$ cat config.mk
export PLATFORM = ihp-sg13g2
export DESIGN_NAME = timer_counter_flat
export DESIGN_NICKNAME = d
export VERILOG_FILES = /design/src/rtl/timer_counter_if.sv /design/src/rtl/timer_counter.sv /design/src/flat_wrapper.sv
export SDC_FILE = /design/constraint.sdc
export NUM_CORES = 1
export LEC_CHECK = 0
export BUFFER_PORTS_ARGS = -buffer_cell sg13g2_buf_2
export CORE_ASPECT_RATIO = 1.5
export CORE_MARGIN = 20
export CORE_UTILIZATION = 60
export CTS_CLUSTER_SIZE = 4
export DETAILED_ROUTE_END_ITERATION = 8
export GPL_TIMING_DRIVEN = 0
export PLACE_DENSITY = 0.87
export RECOVER_POWER = 25
export SLEW_MARGIN = 10
export SYNTH_ARGS = -nofsm -noshare
export SYNTH_HDL_FRONTEND = slang
export SYNTH_SLANG_ARGS = --single-unit
export TNS_END_PERCENT = 5
$ cat constraint.sdc
create_clock -name clk -period 3.1 [get_ports clk]
set_input_delay 0 -clock clk [delete_from_list [all_inputs] [get_ports clk]]
set_output_delay 0 -clock clk [all_outputs]
set_load 0.02 [all_outputs]
$ cat src/rtl/timer_counter_if.sv
// Peripheral bus port of the timer: window-decoded write strobe,
// byte address, write data, same-cycle read data and interrupt.
interface timer_counter_if;
   logic [31:0] addr;
   logic        we;
   logic [31:0] din;
   logic [31:0] dout;
   logic        irq;

   modport master (
      output addr, we, din,
      input  dout, irq
   );

   modport slave (
      input  addr, we, din,
      output dout, irq
   );
endinterface

$ cat src/rtl/timer_counter.sv
// Memory-mapped programmable down-counter with one-shot and
// auto-reload modes; decodes addr[3:2] for CTRL/PRESET/COUNT.
module timer_counter #(
   parameter int COUNT_W = 32
) (
   input logic         clk,
   input logic         reset,
   timer_counter_if.slave bus
);

   typedef enum logic [1:0] {
      IDLE = 2'd0,
      LOAD = 2'd1,
      CNT  = 2'd2,
      INT  = 2'd3
   } state_t;

   state_t             state, state_nx;
   logic [3:0]         ctrl, ctrl_nx;
   logic [COUNT_W-1:0] preset, preset_nx;
   logic [COUNT_W-1:0] count, count_nx;
   logic               irq_flag, irq_flag_nx;

   logic       en;
   logic [1:0] mode;
   logic       im;
   logic       wr_ctrl;
   logic       wr_preset;
   logic       last;
   logic       unused_bits;

   assign en        = ctrl[0];
   assign mode      = ctrl[2:1];
   assign im        = ctrl[3];
   assign wr_ctrl   = bus.we && (bus.addr[3:2] == 2'd0);
   assign wr_preset = bus.we && (bus.addr[3:2] == 2'd1);
   assign last      = (count <= COUNT_W'(1));

   assign unused_bits = ^{bus.addr[31:4], bus.addr[1:0], bus.din};

   always_ff @(posedge clk) begin
      if (reset) begin
         state    <= IDLE;
         ctrl     <= '0;
         preset   <= '0;
         count    <= '0;
         irq_flag <= 1'b0;
      end else begin
         state    <= state_nx;
         ctrl     <= ctrl_nx;
         preset   <= preset_nx;
         count    <= count_nx;
         irq_flag <= irq_flag_nx;
      end
   end

   always_comb begin
      state_nx    = state;
      ctrl_nx     = ctrl;
      preset_nx   = preset;
      count_nx    = count;
      irq_flag_nx = irq_flag;

      unique case (state)
         IDLE: begin
            if (en) state_nx = LOAD;
         end
         LOAD: begin
            count_nx = preset;
            state_nx = en ? CNT : IDLE;
         end
         CNT: begin
            if (!en) begin
               state_nx = IDLE;
            end else if (last) begin
               count_nx = '0;
               state_nx = INT;
            end else begin
               count_nx = count - COUNT_W'(1);
            end
         end
         INT: begin
            if (mode == 2'd1) begin
               state_nx = LOAD;
            end else begin
               state_nx   = IDLE;
               ctrl_nx[0] = 1'b0;
            end
         end
         default: state_nx = IDLE;
      endcase

      if (wr_preset) preset_nx = bus.din[COUNT_W-1:0];

      // CPU write overrides the hardware EN-clear and acks the flag
      if (wr_ctrl) begin
         ctrl_nx     = bus.din[3:0];
         irq_flag_nx = 1'b0;
      end

      if (state == INT && mode == 2'd1) irq_flag_nx = 1'b0;

      // expiry beats a simultaneous ack
      if (state == CNT && en && last) irq_flag_nx = 1'b1;
   end

   always_comb begin
      bus.dout = '0;
      unique case (bus.addr[3:2])
         2'd0: bus.dout = {28'd0, ctrl};
         2'd1: bus.dout = 32'(preset);
         2'd2: bus.dout = 32'(count);
         2'd3: bus.dout = '0;
         default: bus.dout = '0;
      endcase
      bus.irq = irq_flag & im;
   end

endmodule

$ cat src/flat_wrapper.sv
// flat-port wrapper written by rule: the top's interface ports become plain ports
module timer_counter_flat 
#(
   parameter int COUNT_W = 32
)
  (clk, reset, bus_addr, bus_we, bus_din, bus_dout, bus_irq);
  timer_counter_if bus_i ();
  input logic clk;
  input logic reset;
  input wire logic [$bits(bus_i.addr)-1:0] bus_addr;
  input wire logic [$bits(bus_i.we)-1:0] bus_we;
  input wire logic [$bits(bus_i.din)-1:0] bus_din;
  output wire logic [$bits(bus_i.dout)-1:0] bus_dout;
  output wire logic [$bits(bus_i.irq)-1:0] bus_irq;
  assign bus_i.addr = bus_addr;
  assign bus_i.we = bus_we;
  assign bus_i.din = bus_din;
  assign bus_dout = bus_i.dout;
  assign bus_irq = bus_i.irq;
  timer_counter #(.COUNT_W(COUNT_W)) u_core (.clk(clk), .reset(reset), .bus(bus_i));
endmodule
==> results of run 1 <==
-- layout by cell type (no fill, tap or decap), types with 6 or more instances in the layout --
cell            n
a22oi_1        55
and2_1         20
buf_16         16
nand3_1        12
o21ai_1        29
dfrbpq_1       71
a21o_1          6
nand2_1        84
nor2b_1        12
and3_1          7
nor3_1         13
nand2b_1       17
buf_2          71
nor2_1         24
tiehi          71
a221oi_1        6
nand3b_1        8
a21oi_1        91
dlygate4sd3_1  32
nor4_1          9
buf_4           9
buf_1          90
inv_1          50
-- what timing repair did --
action,CTS,global route
endpoints found under the setup margin,0,0
hold buffers,32,0
hold endpoints to repair,36,0
-- cell families (layout without fill, tap and decap cells) --
logic type / count (synthesis) / count (layout) / synth area share (%)
flip-flops: 71 / 71 / 42.4
AO/OA/AOI/OAI: 189 / 189 / 22.9
AND/OR/NAND/NOR: 226 / 226 / 24.8
buffers and inverters: 105 / 271 / 9.76
other: 1 / 71 / 0.0885
-- final cells by class --
cell class	instances	area, um2
clock buffer	17	749
tie	71	515
timing repair buffer	140	1420
fill	539	2360
multi-input combinational	415	3920
clock inverter	9	49.0
buffer	64	577
sequential	71	3480
inverter	41	223
-- routing by layer --
layer	vias to the layer above	routed length [um]
Metal5	-	79
Metal3	464	8300
Metal4	14	3310
Metal2	2421	11200
Metal1	2510	-
-- per-stage QoR --
stage | instance area [um2] | std cells | util (%) | hold slack (ps) | total power, mW
after global routing | 10900 | 828 | 82.2 | 59.4 | 2.65
after detailed placement | 9620 | 770 | 72.3 | 173 | 1.45
after CTS | 10900 | 828 | 82.3 | 33.2 | 2.59
after floorplan | 8710 | 662 | - | 106 | 1.38
after global placement | 9320 | 729 | 70.1 | 170 | 1.44
final | 10900 | 828 | 82.2 | 42.8 | 2.59
-- final timing paths --
kind | start | to | slack, ps | cells after the start
setup reg to reg | u_core.count[12] | u_core.count[5] | 840 | 10
hold / removal | reset | u_core.count[7] | 40 | 4
hold reg to reg | u_core.preset[5] | u_core.preset[5] | 320 | 2
setup / recovery | u_core.count[12] | u_core.count[5] | 840 | 10
-- report_power, final --
group / internal [mW] / switching (mW)
Combinational: 0.0832 / 0.119
Sequential: 1.26 / 0.00953
Clock: 0.780 / 0.333
-- worst reg2reg max path: cells and delay by family (launching register included) --
kind | cells | stage delay, ps
compound gates | 3 | 390
flops | 1 | 170
simple gates | 2 | 890
buf+inv | 5 | 670
-- registers in the layout, summed over array words and instances, names as in the netlist --
name / count
u_core.count: 32
u_core.ctrl: 4
u_core.preset: 32
u_core.irq_flag: 1
u_core.state: 2
==> metrics.md, run 1 <==
| Metric | Value |
|---|---|
| Status | finished with violations |
| Failing checks | max-fanout violations |
| H-tree levels | 4 |
| Top cells by area, synth | dfrbpq_1, a21oi_1, nand2_1 |
| Highest Clock Rate | between 400 and 500 MHz |
| Vias | roughly 5400 |
| Synthesized area | slightly above 8000 um2 |
| Routed wire length | between 20 and 25 mm |
| Most used DFF post-synth | dfrbpq_1 |
| Post-CTS Resized | 0 |
| Synth Warn # | 1 |
| RSZ-0062 raised after global routing | no |
| Root Buffer | buf_8 |
| Core Footprint | between 10000 and 15000 um2 |
| CP arrival | 2440 ps |
| PortBufs | between 60 and 70 |
| CP endpoint kind | flop |
| Layout area overhead | 33.2% |
| Worst hold path class | in -> reg |
| CP max-delay cell | nor4_1 |
| CP bufs+invs | 5 |
| MaxCap Viol Count | 0 |
| DR DRC count | 0 |
| Worst path required time | 3270 ps |
| GR Util Metal2 | a little over a third |
| Distinct cell type count after synthesis | 29 |
| GR Metal3 Demand/Resource | about 16% |
| Die Ht | about 180 um |
| Top cells by count, synth | a21oi_1, nand2_1, dfrbpq_1 |
| Final Cycle Share | between 70% and 80% |
| Initial antenna violation count | 0 |
| Pre-CTS setup slack | 977 ps |
| First-pass GRT wire length | ~35 mm |
| Syn Inst Count | slightly below 600 |
| Most instantiated library cell after synthesis | a21oi_1 |
| Register area share after synthesis | roughly 42% |
| ANT cells | 0 |
| Sequence of cells on the critical path | buf_4 -> buf_1 -> nor4_1 -> and4_1 -> buf_2 -> a21oi_2 -> buf_4 -> buf_1 -> a22oi_1 -> a21oi_1 |
| Number of global-route vias before repair | slightly below 5000 |
| Largest net degree at the start of global routing | 17 |
| Endpoints failing setup | 0 |
| Tmin final | roughly 2300 ps |
| CTS tree | done |
| Crit path largest cell delay | approximately 600 ps |
| Setup ws final | 835 ps |
| Cell Pwr Density | 237 nW/um2 |
| Grt peak-use layer | Metal2 |
| CTS clk-pin slew, worst paths | 30 ps |
| Io pins | 100 |
| Routed WL per cell | about 28 um |
| Synth top area share | a little over two fifths |
| Rows | 37 |
| Clock skew | just over 7 ps |
| Die width | about 140 um |
| Setup_tns | 0 ps |
| RD Place Congestion | 0.502 |
| Nets | about 890 |
| DRT iter0 DRCs | 567 |
| Rel. slew slack | about 73% |
| Clk sinks | between 70 and 80 |
| Final Slew Violations | 0 |
| Crit path kind | reg -> reg |
| Final ANT Viol Nets | 0 |
| Max Root-Sink Buffers | 2 |
| Share of layout cells above drive strength 1 | 12.9% |
| Worst skew pair latency | 300 ps |
| Seq cells post-synth | 71 |
| Gr ovfl total | 0 |
| Initial DRT Pass Iterations | 5 |
| GRT Total Usage | about an eighth |
| Max-fanout violation count | 1 |
| Avg Synthesized Cell Area | roughly 14 um2 |
| Worst-Margin Slew | 683 ps |
| Critical Path Source Type | flop |
| Tapcells | 0 |
| Peak supply drop | 0.00365 V |
| CTS Buf Count | 17 |
| Routed vias/inst | 6.53 |
| Synth area leader | dfrbpq_1 |
| Initial Util | 61.7% |
| HPWL after DPL | roughly 17 mm |
| Metal4 Track Usage GR | about 2.2% |
| # Post-CTS Setup Buffers | 0 |
| Crit path max fanout | 8 |
| Delay-heaviest family, CP | simple AND/OR/NAND/NOR gates |
| Leakage | approximately 230 nW |
| Fin. Hold Viols | 0 |
| Die Area | 24800 um2 |
(Power assumes the default switching activity.)
==> inputs of run 2 (changes only) <==
CORE_UTILIZATION = 57   (was 60)
PLACE_DENSITY = 0.83   (was 0.87)
clock period = 2.3 ns   (was 3.1 ns; I/O delays follow)
==> run 2 against run 1 <==
The run still ends with max-fanout violations unresolved. Sequential share of layout area hardly changed. Via count down 4.0%. Cell area is essentially flat. Combinational power is 32% higher.
==> metrics.md, run 2 (synthesis gave the netlist of run 1 again) <==
| Metric | Value |
|---|---|
| Status | finished with violations (unchanged) |
| Failing checks | max-fanout violations (unchanged) |
| Most frequent cells in the layout | buf_1, a21oi_1, nand2_1 (was a21oi_1, buf_1, nand2_1) |
| Switching Share | 17.3% (was 17.8%) |
| CP max-delay cell | nor4_2 (was nor4_1) |
| Root Buffer | buf_8 (unchanged) |
| ANT cells | 0 (unchanged) |
| Endpoints failing setup | 0 (unchanged) |
| CP arrival | 2220 ps (was 2440 ps) |
| Int Power | 2.87 mW (was 2.13 mW) |
| MaxCap Viol Count | 0 (unchanged) |
| Commonest non-fill, non-tap cell in the layout | buf_1 (was a21oi_1) |
| Critical Path Source Type | flop (unchanged) |
| Layout area overhead | 33.4% (was 33.2%) |
| Vias | 5195 (was 5409) |
| Hold_ws | 66.6 ps (was 42.8 ps) |
| DRT iter0 DRCs | 291 (was 567) |
| Combinational fraction of design power | 7.7% (was 7.8%) |
| Switching pwr | 601 uW (was 462 uW) |
| Sequential Power Share | 49.5% (was 49.2%) |
| CTS Buf Count | 17 (unchanged) |
| CTS tree | done (unchanged) |
| Gr ovfl total | 0 (unchanged) |
| Die Area | 25800 um2 (was 24800 um2) |
| Metal4 wire length | 2.53 mm (was 3.31 mm) |
| Rows | 38 (was 37) |
| Power consumption | 3.47 mW (was 2.59 mW) |
| Initial antenna violation count | 0 (unchanged) |
| Cell Pwr Density | 317 nW/um2 (was 237 nW/um2) |
| Final ANT Viol Nets | 0 (unchanged) |
| Routed wire length | 21.9 mm (was 22.9 mm) |
| # Post-CTS Setup Buffers | 0 (unchanged) |
| RSZ-0062 raised after global routing | no (unchanged) |
| Final Slew Violations | 0 (unchanged) |
| Post-CTS Resized | 0 (unchanged) |
| RD Place Congestion | 0.517 (was 0.502) |
| Final Cycle Share | 89.4% (was 73.1%) |
| WL Metal2 | 11.5 mm (was 11.2 mm) |
| Io pins | 100 (unchanged) |
| Delay-heaviest family, CP | buffers and inverters (was simple AND/OR/NAND/NOR gates) |
| Routed vias/inst | 6.27 (was 6.53) |
| HPWL after DPL | 16.7 mm (was 17.0 mm) |
| Initial DRT Pass Iterations | 5 (unchanged) |
| H-tree levels | 4 (unchanged) |
| PortBufs | 67 (unchanged) |
| Worst path required time | 2460 ps (was 3270 ps) |
| GRT Total Usage | 11.9% (was 13.0%) |
| Die Ht | 187 um (was 183 um) |
| Crit path max fanout | 8 (unchanged) |
| Crit path largest cell delay | 230 ps (was 600 ps) |
| Rel. slew slack | 81.8% (was 72.8%) |
| Clk sinks | 71 (unchanged) |
| Routed WL per cell | 26.4 um (was 27.7 um) |
| First-pass GRT wire length | 33.3 mm (was 35.2 mm) |
| Core Footprint | 14000 um2 (was 13300 um2) |
| DR DRC count | 0 (unchanged) |
| Tapcells | 0 (unchanged) |
| Fin. Hold Viols | 0 (unchanged) |
| Setup_tns | 0 ps (unchanged) |
| CP bufs+invs | 6 (was 5) |
| Tmin final | 2060 ps (was 2260 ps) |
| Highest Clock Rate | 486 MHz (was 442 MHz) |
| Clk network pwr share | 42.8% (was 43.0%) |
| Nets | 889 (was 888) |
| Worst skew pair latency | 300 ps (about the same) |
| Peak supply drop | 0.00547 V (was 0.00365 V) |
| Max Root-Sink Buffers | 2 (unchanged) |
| Worst hold path class | in -> reg (unchanged) |
| CTS clk-pin slew, worst paths | 30 ps (about the same) |
| Max-fanout violation count | 1 (unchanged) |
| Die width | 138 um (was 135 um) |
| Share of layout cells above drive strength 1 | 12.4% (was 12.9%) |
| CP endpoint kind | flop (unchanged) |
| Largest net degree at the start of global routing | 17 (unchanged) |
| Initial Util | 58.6% (was 61.7%) |
| Crit path kind | reg -> reg (unchanged) |
| Leakage | 261 nW (was 229 nW) |
| Top Registers | u_core.count: 32 flops, u_core.preset: 32 flops, u_core.ctrl: 4 flops (unchanged) |
| Worst-Margin Slew | 456 ps (was 683 ps) |
| Sequence of cells on the critical path | buf_4 -> nor4_2 -> buf_1 -> and4_1 -> buf_4 -> buf_1 -> a21oi_2 -> buf_4 -> buf_1 -> a22oi_1 -> a21oi_1 (was buf_4 -> buf_1 -> nor4_1 -> and4_1 -> buf_2 -> a21oi_2 -> buf_4 -> buf_1 -> a22oi_1 -> a21oi_1) |
| Number of global-route vias before repair | 4872 (was 4889) |
| Clock skew | 8.70 ps (was 7.28 ps) |
| Routed wl Metal3 | 7.79 mm (was 8.30 mm) |
==> run 2: changes by cell type in the layout (fill, tap and decap cells not counted) <==
cell	previous run	this run
dlygate4sd3_1	32	33
buf_2	71	67
buf_1	90	94
==> run 2: path summary, 6_finish.rpt <==
path                      endpoint              start  depth (start not counted)  slack [ps]
setup / recovery   u_core.count[5]    u_core.count[4]                         11         240
hold / removal      u_core.ctrl[1]             bus_we                          5          70
setup reg to reg   u_core.count[5]    u_core.count[4]                         11         240
hold reg to reg   u_core.count[31]  u_core.preset[31]                          2         310
==> run 2: cell type report <==
cell class                 instances  area (um2)
sequential                        71        3480
clock inverter                     9        49.0
tie                               71         515
timing repair buffer             141        1430
buffer                            64         577
multi-input combinational        415        3920
fill                             651        3060
clock buffer                      17         749
inverter                          41         223
==> run 2: power by group through the flow <==
stage | combinational [mW] | sequential [mW] | clock, mW
after global placement | 0.203 | 1.73 | 0
after floorplan | 0.141 | 1.73 | 0
final | 0.267 | 1.72 | 1.49
after CTS | 0.259 | 1.72 | 1.50
after global routing | 0.290 | 1.72 | 1.55
after detailed placement | 0.223 | 1.73 | 0
==> run 2: metal layers <==
layer / vias to the layer above / track usage [%] / part of all wire, %
Metal2: 2333 / 33.8 / 52
Metal5: - / 0 / 0.38
Metal4: 16 / 1.93 / 12
Metal1: 2514 / - / -
Metal3: 332 / 14.8 / 36
==> run 2: per-stage QoR <==
step	instances	area, um2	setup slack, ps	utilization, %
after floorplan	662	8710	1000	-
after global placement	729	9320	681	66.6
after detailed placement	770	9620	292	68.7
after CTS	829	11000	293	78.3
after global routing	829	10900	126	78.2
final	829	10900	244	78.2
==> run 2: tightest hold or removal path, cell delays in order <==
cell and delay, ps:
buf_2 70, inv_1 30, nor3_1 40, nand2b_1 90
a21oi_1 70
==> run 2: timing repair <==
action,4_1_cts,5_1_grt
endpoints found under the hold margin,37,0
setup endpoints to repair,0,0
hold buffers,33,0
==> inputs of run 3 (changes only) <==
CORE_UTILIZATION = 55   (was 57)
HOLD_SLACK_MARGIN = 0.03   (was default)
PLACE_DENSITY = 0.8   (was 0.83)
==> run 3 against run 2 <==
The run still ends with max-fanout violations unresolved. Critical path depth shrank 1. Clock skew is essentially flat. Sequential share of layout area is essentially flat. Count of clock-buffer cells in the layout is the same. Sequential power hardly changed. Core utilization fell by 1.6 points. Register-to-register slack improved by 70 ps.
==> metrics.md, run 3 (synthesis gave the netlist of run 1 again) <==
| Metric | Value |
|---|---|
| Pre-CTS setup slack | 373 ps (was 292 ps) |
| DR DRC count | 0 (unchanged) |
| Final Cycle Share | 86.3% (was 89.4%) |
| Hold_ws | 59.6 ps (was 66.6 ps) |
| Share of layout cells above drive strength 1 | 12.8% (was 12.4%) |
| Power consumption | 3.47 mW (about the same) |
| Clock skew | 8.61 ps (was 8.70 ps) |
| Sequence of cells on the critical path | buf_4 -> buf_1 -> nor4_1 -> and4_1 -> buf_2 -> a21oi_2 -> buf_4 -> buf_1 -> a22oi_1 -> a21oi_1 (was buf_4 -> nor4_2 -> buf_1 -> and4_1 -> buf_4 -> buf_1 -> a21oi_2 -> buf_4 -> buf_1 -> a22oi_1 -> a21oi_1) |
| Metal4 wire length | 2.72 mm (was 2.53 mm) |
| Delay-heaviest family, CP | simple AND/OR/NAND/NOR gates (was buffers and inverters) |
| Setup ws final | 316 ps (was 244 ps) |
| HPWL after DPL | 17.0 mm (was 16.7 mm) |
| Critical Path Source Type | flop (unchanged) |
| Setup_tns | 0 ps (unchanged) |
| Layout area overhead | 33.2% (was 33.4%) |
| R2R setup slack | 320 ps (was 240 ps) |
| Max-fanout violation count | 1 (unchanged) |
| CP arrival | 2160 ps (was 2220 ps) |
| Endpoints failing setup | 0 (unchanged) |
| # Post-CTS Setup Buffers | 0 (unchanged) |
| Crit path largest cell delay | 410 ps (was 230 ps) |
| Root Buffer | buf_8 (unchanged) |
| Initial DRT Pass Iterations | 5 (unchanged) |
| Cell Pwr Density | 318 nW/um2 (was 317 nW/um2) |
| Tapcells | 0 (unchanged) |
| Crit path kind | reg -> reg (unchanged) |
| Final ANT Viol Nets | 0 (unchanged) |
| Worst path required time | 2470 ps (was 2460 ps) |
| CTS clk-pin slew, worst paths | 30 ps (about the same) |
| Peak supply drop | 0.00717 V (was 0.00547 V) |
| Die width | 140 um (was 138 um) |
| Crit path max fanout | 8 (unchanged) |
| Gr ovfl total | 0 (unchanged) |
| CP max-delay cell | nor4_1 (was nor4_2) |
| Tmin final | 1980 ps (was 2060 ps) |
| Hold-fix buffers, CTS | 32 (was 33) |
| ANT cells | 0 (unchanged) |
| Max Root-Sink Buffers | 2 (unchanged) |
| Fin. Hold Viols | 0 (unchanged) |
| Number of global-route vias before repair | 4796 (was 4872) |
| DRT iter0 DRCs | 470 (was 291) |
| RD Place Congestion | 0.508 (was 0.517) |
| CP Depth | 10 (was 11) |
| Critical path startpoint | u_core.count[12] (was u_core.count[4]) |
| Die Area | 26500 um2 (was 25800 um2) |
| First-pass GRT wire length | 33.6 mm (was 33.3 mm) |
| Placed cell areas | 9620 um2 (unchanged) |
| H-tree levels | 4 (unchanged) |
| Status | finished with violations (unchanged) |
| Post-CTS Resized | 0 (unchanged) |
| Rel. slew slack | 82.8% (was 81.8%) |
| WL Metal2 | 11.3 mm (was 11.5 mm) |
| Routed wire length | 22.0 mm (was 21.9 mm) |
| Final Slew Violations | 0 (unchanged) |
| Nets | 888 (was 889) |
| Routed vias/inst | 6.24 (was 6.27) |
| CP bufs+invs | 5 (was 6) |
| Start of the worst register-to-register path | u_core.count[12] (was u_core.count[4]) |
| Initial Util | 57.5% (was 58.6%) |
| GRT Total Usage | 11.5% (was 11.9%) |
| Worst Reg-to-Reg Cells | 10 (was 11) |
| Initial antenna violation count | 0 (unchanged) |
| Worst-Margin Slew | 431 ps (was 456 ps) |
| PortBufs | 67 (unchanged) |
| Leakage | 278 nW (was 261 nW) |
| CTS Buf Count | 17 (unchanged) |
| Failing checks | max-fanout violations (unchanged) |
| Io pins | 100 (unchanged) |
| Highest Clock Rate | 504 MHz (was 486 MHz) |
| MaxCap Viol Count | 0 (unchanged) |
| Routed WL per cell | 26.6 um (was 26.4 um) |
| End point of the critical path | u_core.count[5] (unchanged) |
| Largest net degree at the start of global routing | 17 (unchanged) |
| Worst hold path class | in -> reg (unchanged) |
| Core Footprint | 14300 um2 (was 14000 um2) |
| CTS tree | done (unchanged) |
| RR Endpoint | u_core.count[5] (unchanged) |
| Most frequent cells in the layout | buf_1, a21oi_1, nand2_1 (unchanged) |
| Finished Cell Area | 10900 um2 (about the same) |
| Vias | 5169 (was 5195) |
| Top Registers | u_core.count: 32 flops, u_core.preset: 32 flops, u_core.ctrl: 4 flops (unchanged) |
| Die Ht | 190 um (was 187 um) |
| Clk sinks | 71 (unchanged) |
| RSZ-0062 raised after global routing | no (unchanged) |
| Worst skew pair latency | 300 ps (about the same) |
| Routed wl Metal3 | 7.88 mm (was 7.79 mm) |
| Rows | 38 (unchanged) |
| CP endpoint kind | flop (unchanged) |
## run 3: worst min-delay path, delay by kind of cell
family | cells | cell delay [ps]
AOI/OAI and AO/OA | 1 | 70
buffers and inverters | 2 | 100
and+or+nand+nor | 2 | 120
## run 3: worst min path at each step
stage                start                 to  slack, ps  cells past startpoint
5_1_grt             bus_we     u_core.ctrl[1]         50                      5
3_3_place_gp   bus_din[26]  u_core.preset[26]        170                      3
3_5_place_dp   bus_din[27]  u_core.preset[27]        180                      3
4_1_cts             bus_we     u_core.ctrl[1]         30                      5
6_report            bus_we     u_core.ctrl[1]         60                      5
2_1_floorplan   bus_din[1]     u_core.ctrl[1]        110                      2
## run 3: final cells by class
type / count / area [um2]
tie: 71 / 515
fill: 668 / 3340
inverter: 41 / 223
clock inverter: 9 / 49.0
timing repair buffer: 140 / 1420
buffer: 64 / 577
clock buffer: 17 / 749
multi-input combinational: 415 / 3920
sequential: 71 / 3480
## run 3: stage by stage
step	utilization, %	cells
after CTS	76.6	828
after global routing	76.6	828
after detailed placement	67.4	770
final	76.6	828
after global placement	65.3	729
after floorplan	-	662
## run 3: layer usage
metal   GRT usage, %  vias to the layer above  share of wire [%]
Metal1             -                     2500                  -
Metal2          32.6                     2324                 51
Metal3          14.2                      337                 36
Metal4          1.59                        8                 12
Metal5             0                        -               0.38
## run 3: power breakdown
| group | total [mW] | internal, mW | switching [mW] |
|---|---|---|---|
| combinational | 0.266 | 0.112 | 0.153 |
| clock | 1.49 | 1.05 | 0.441 |
| sequential | 1.72 | 1.70 | 0.0129 |
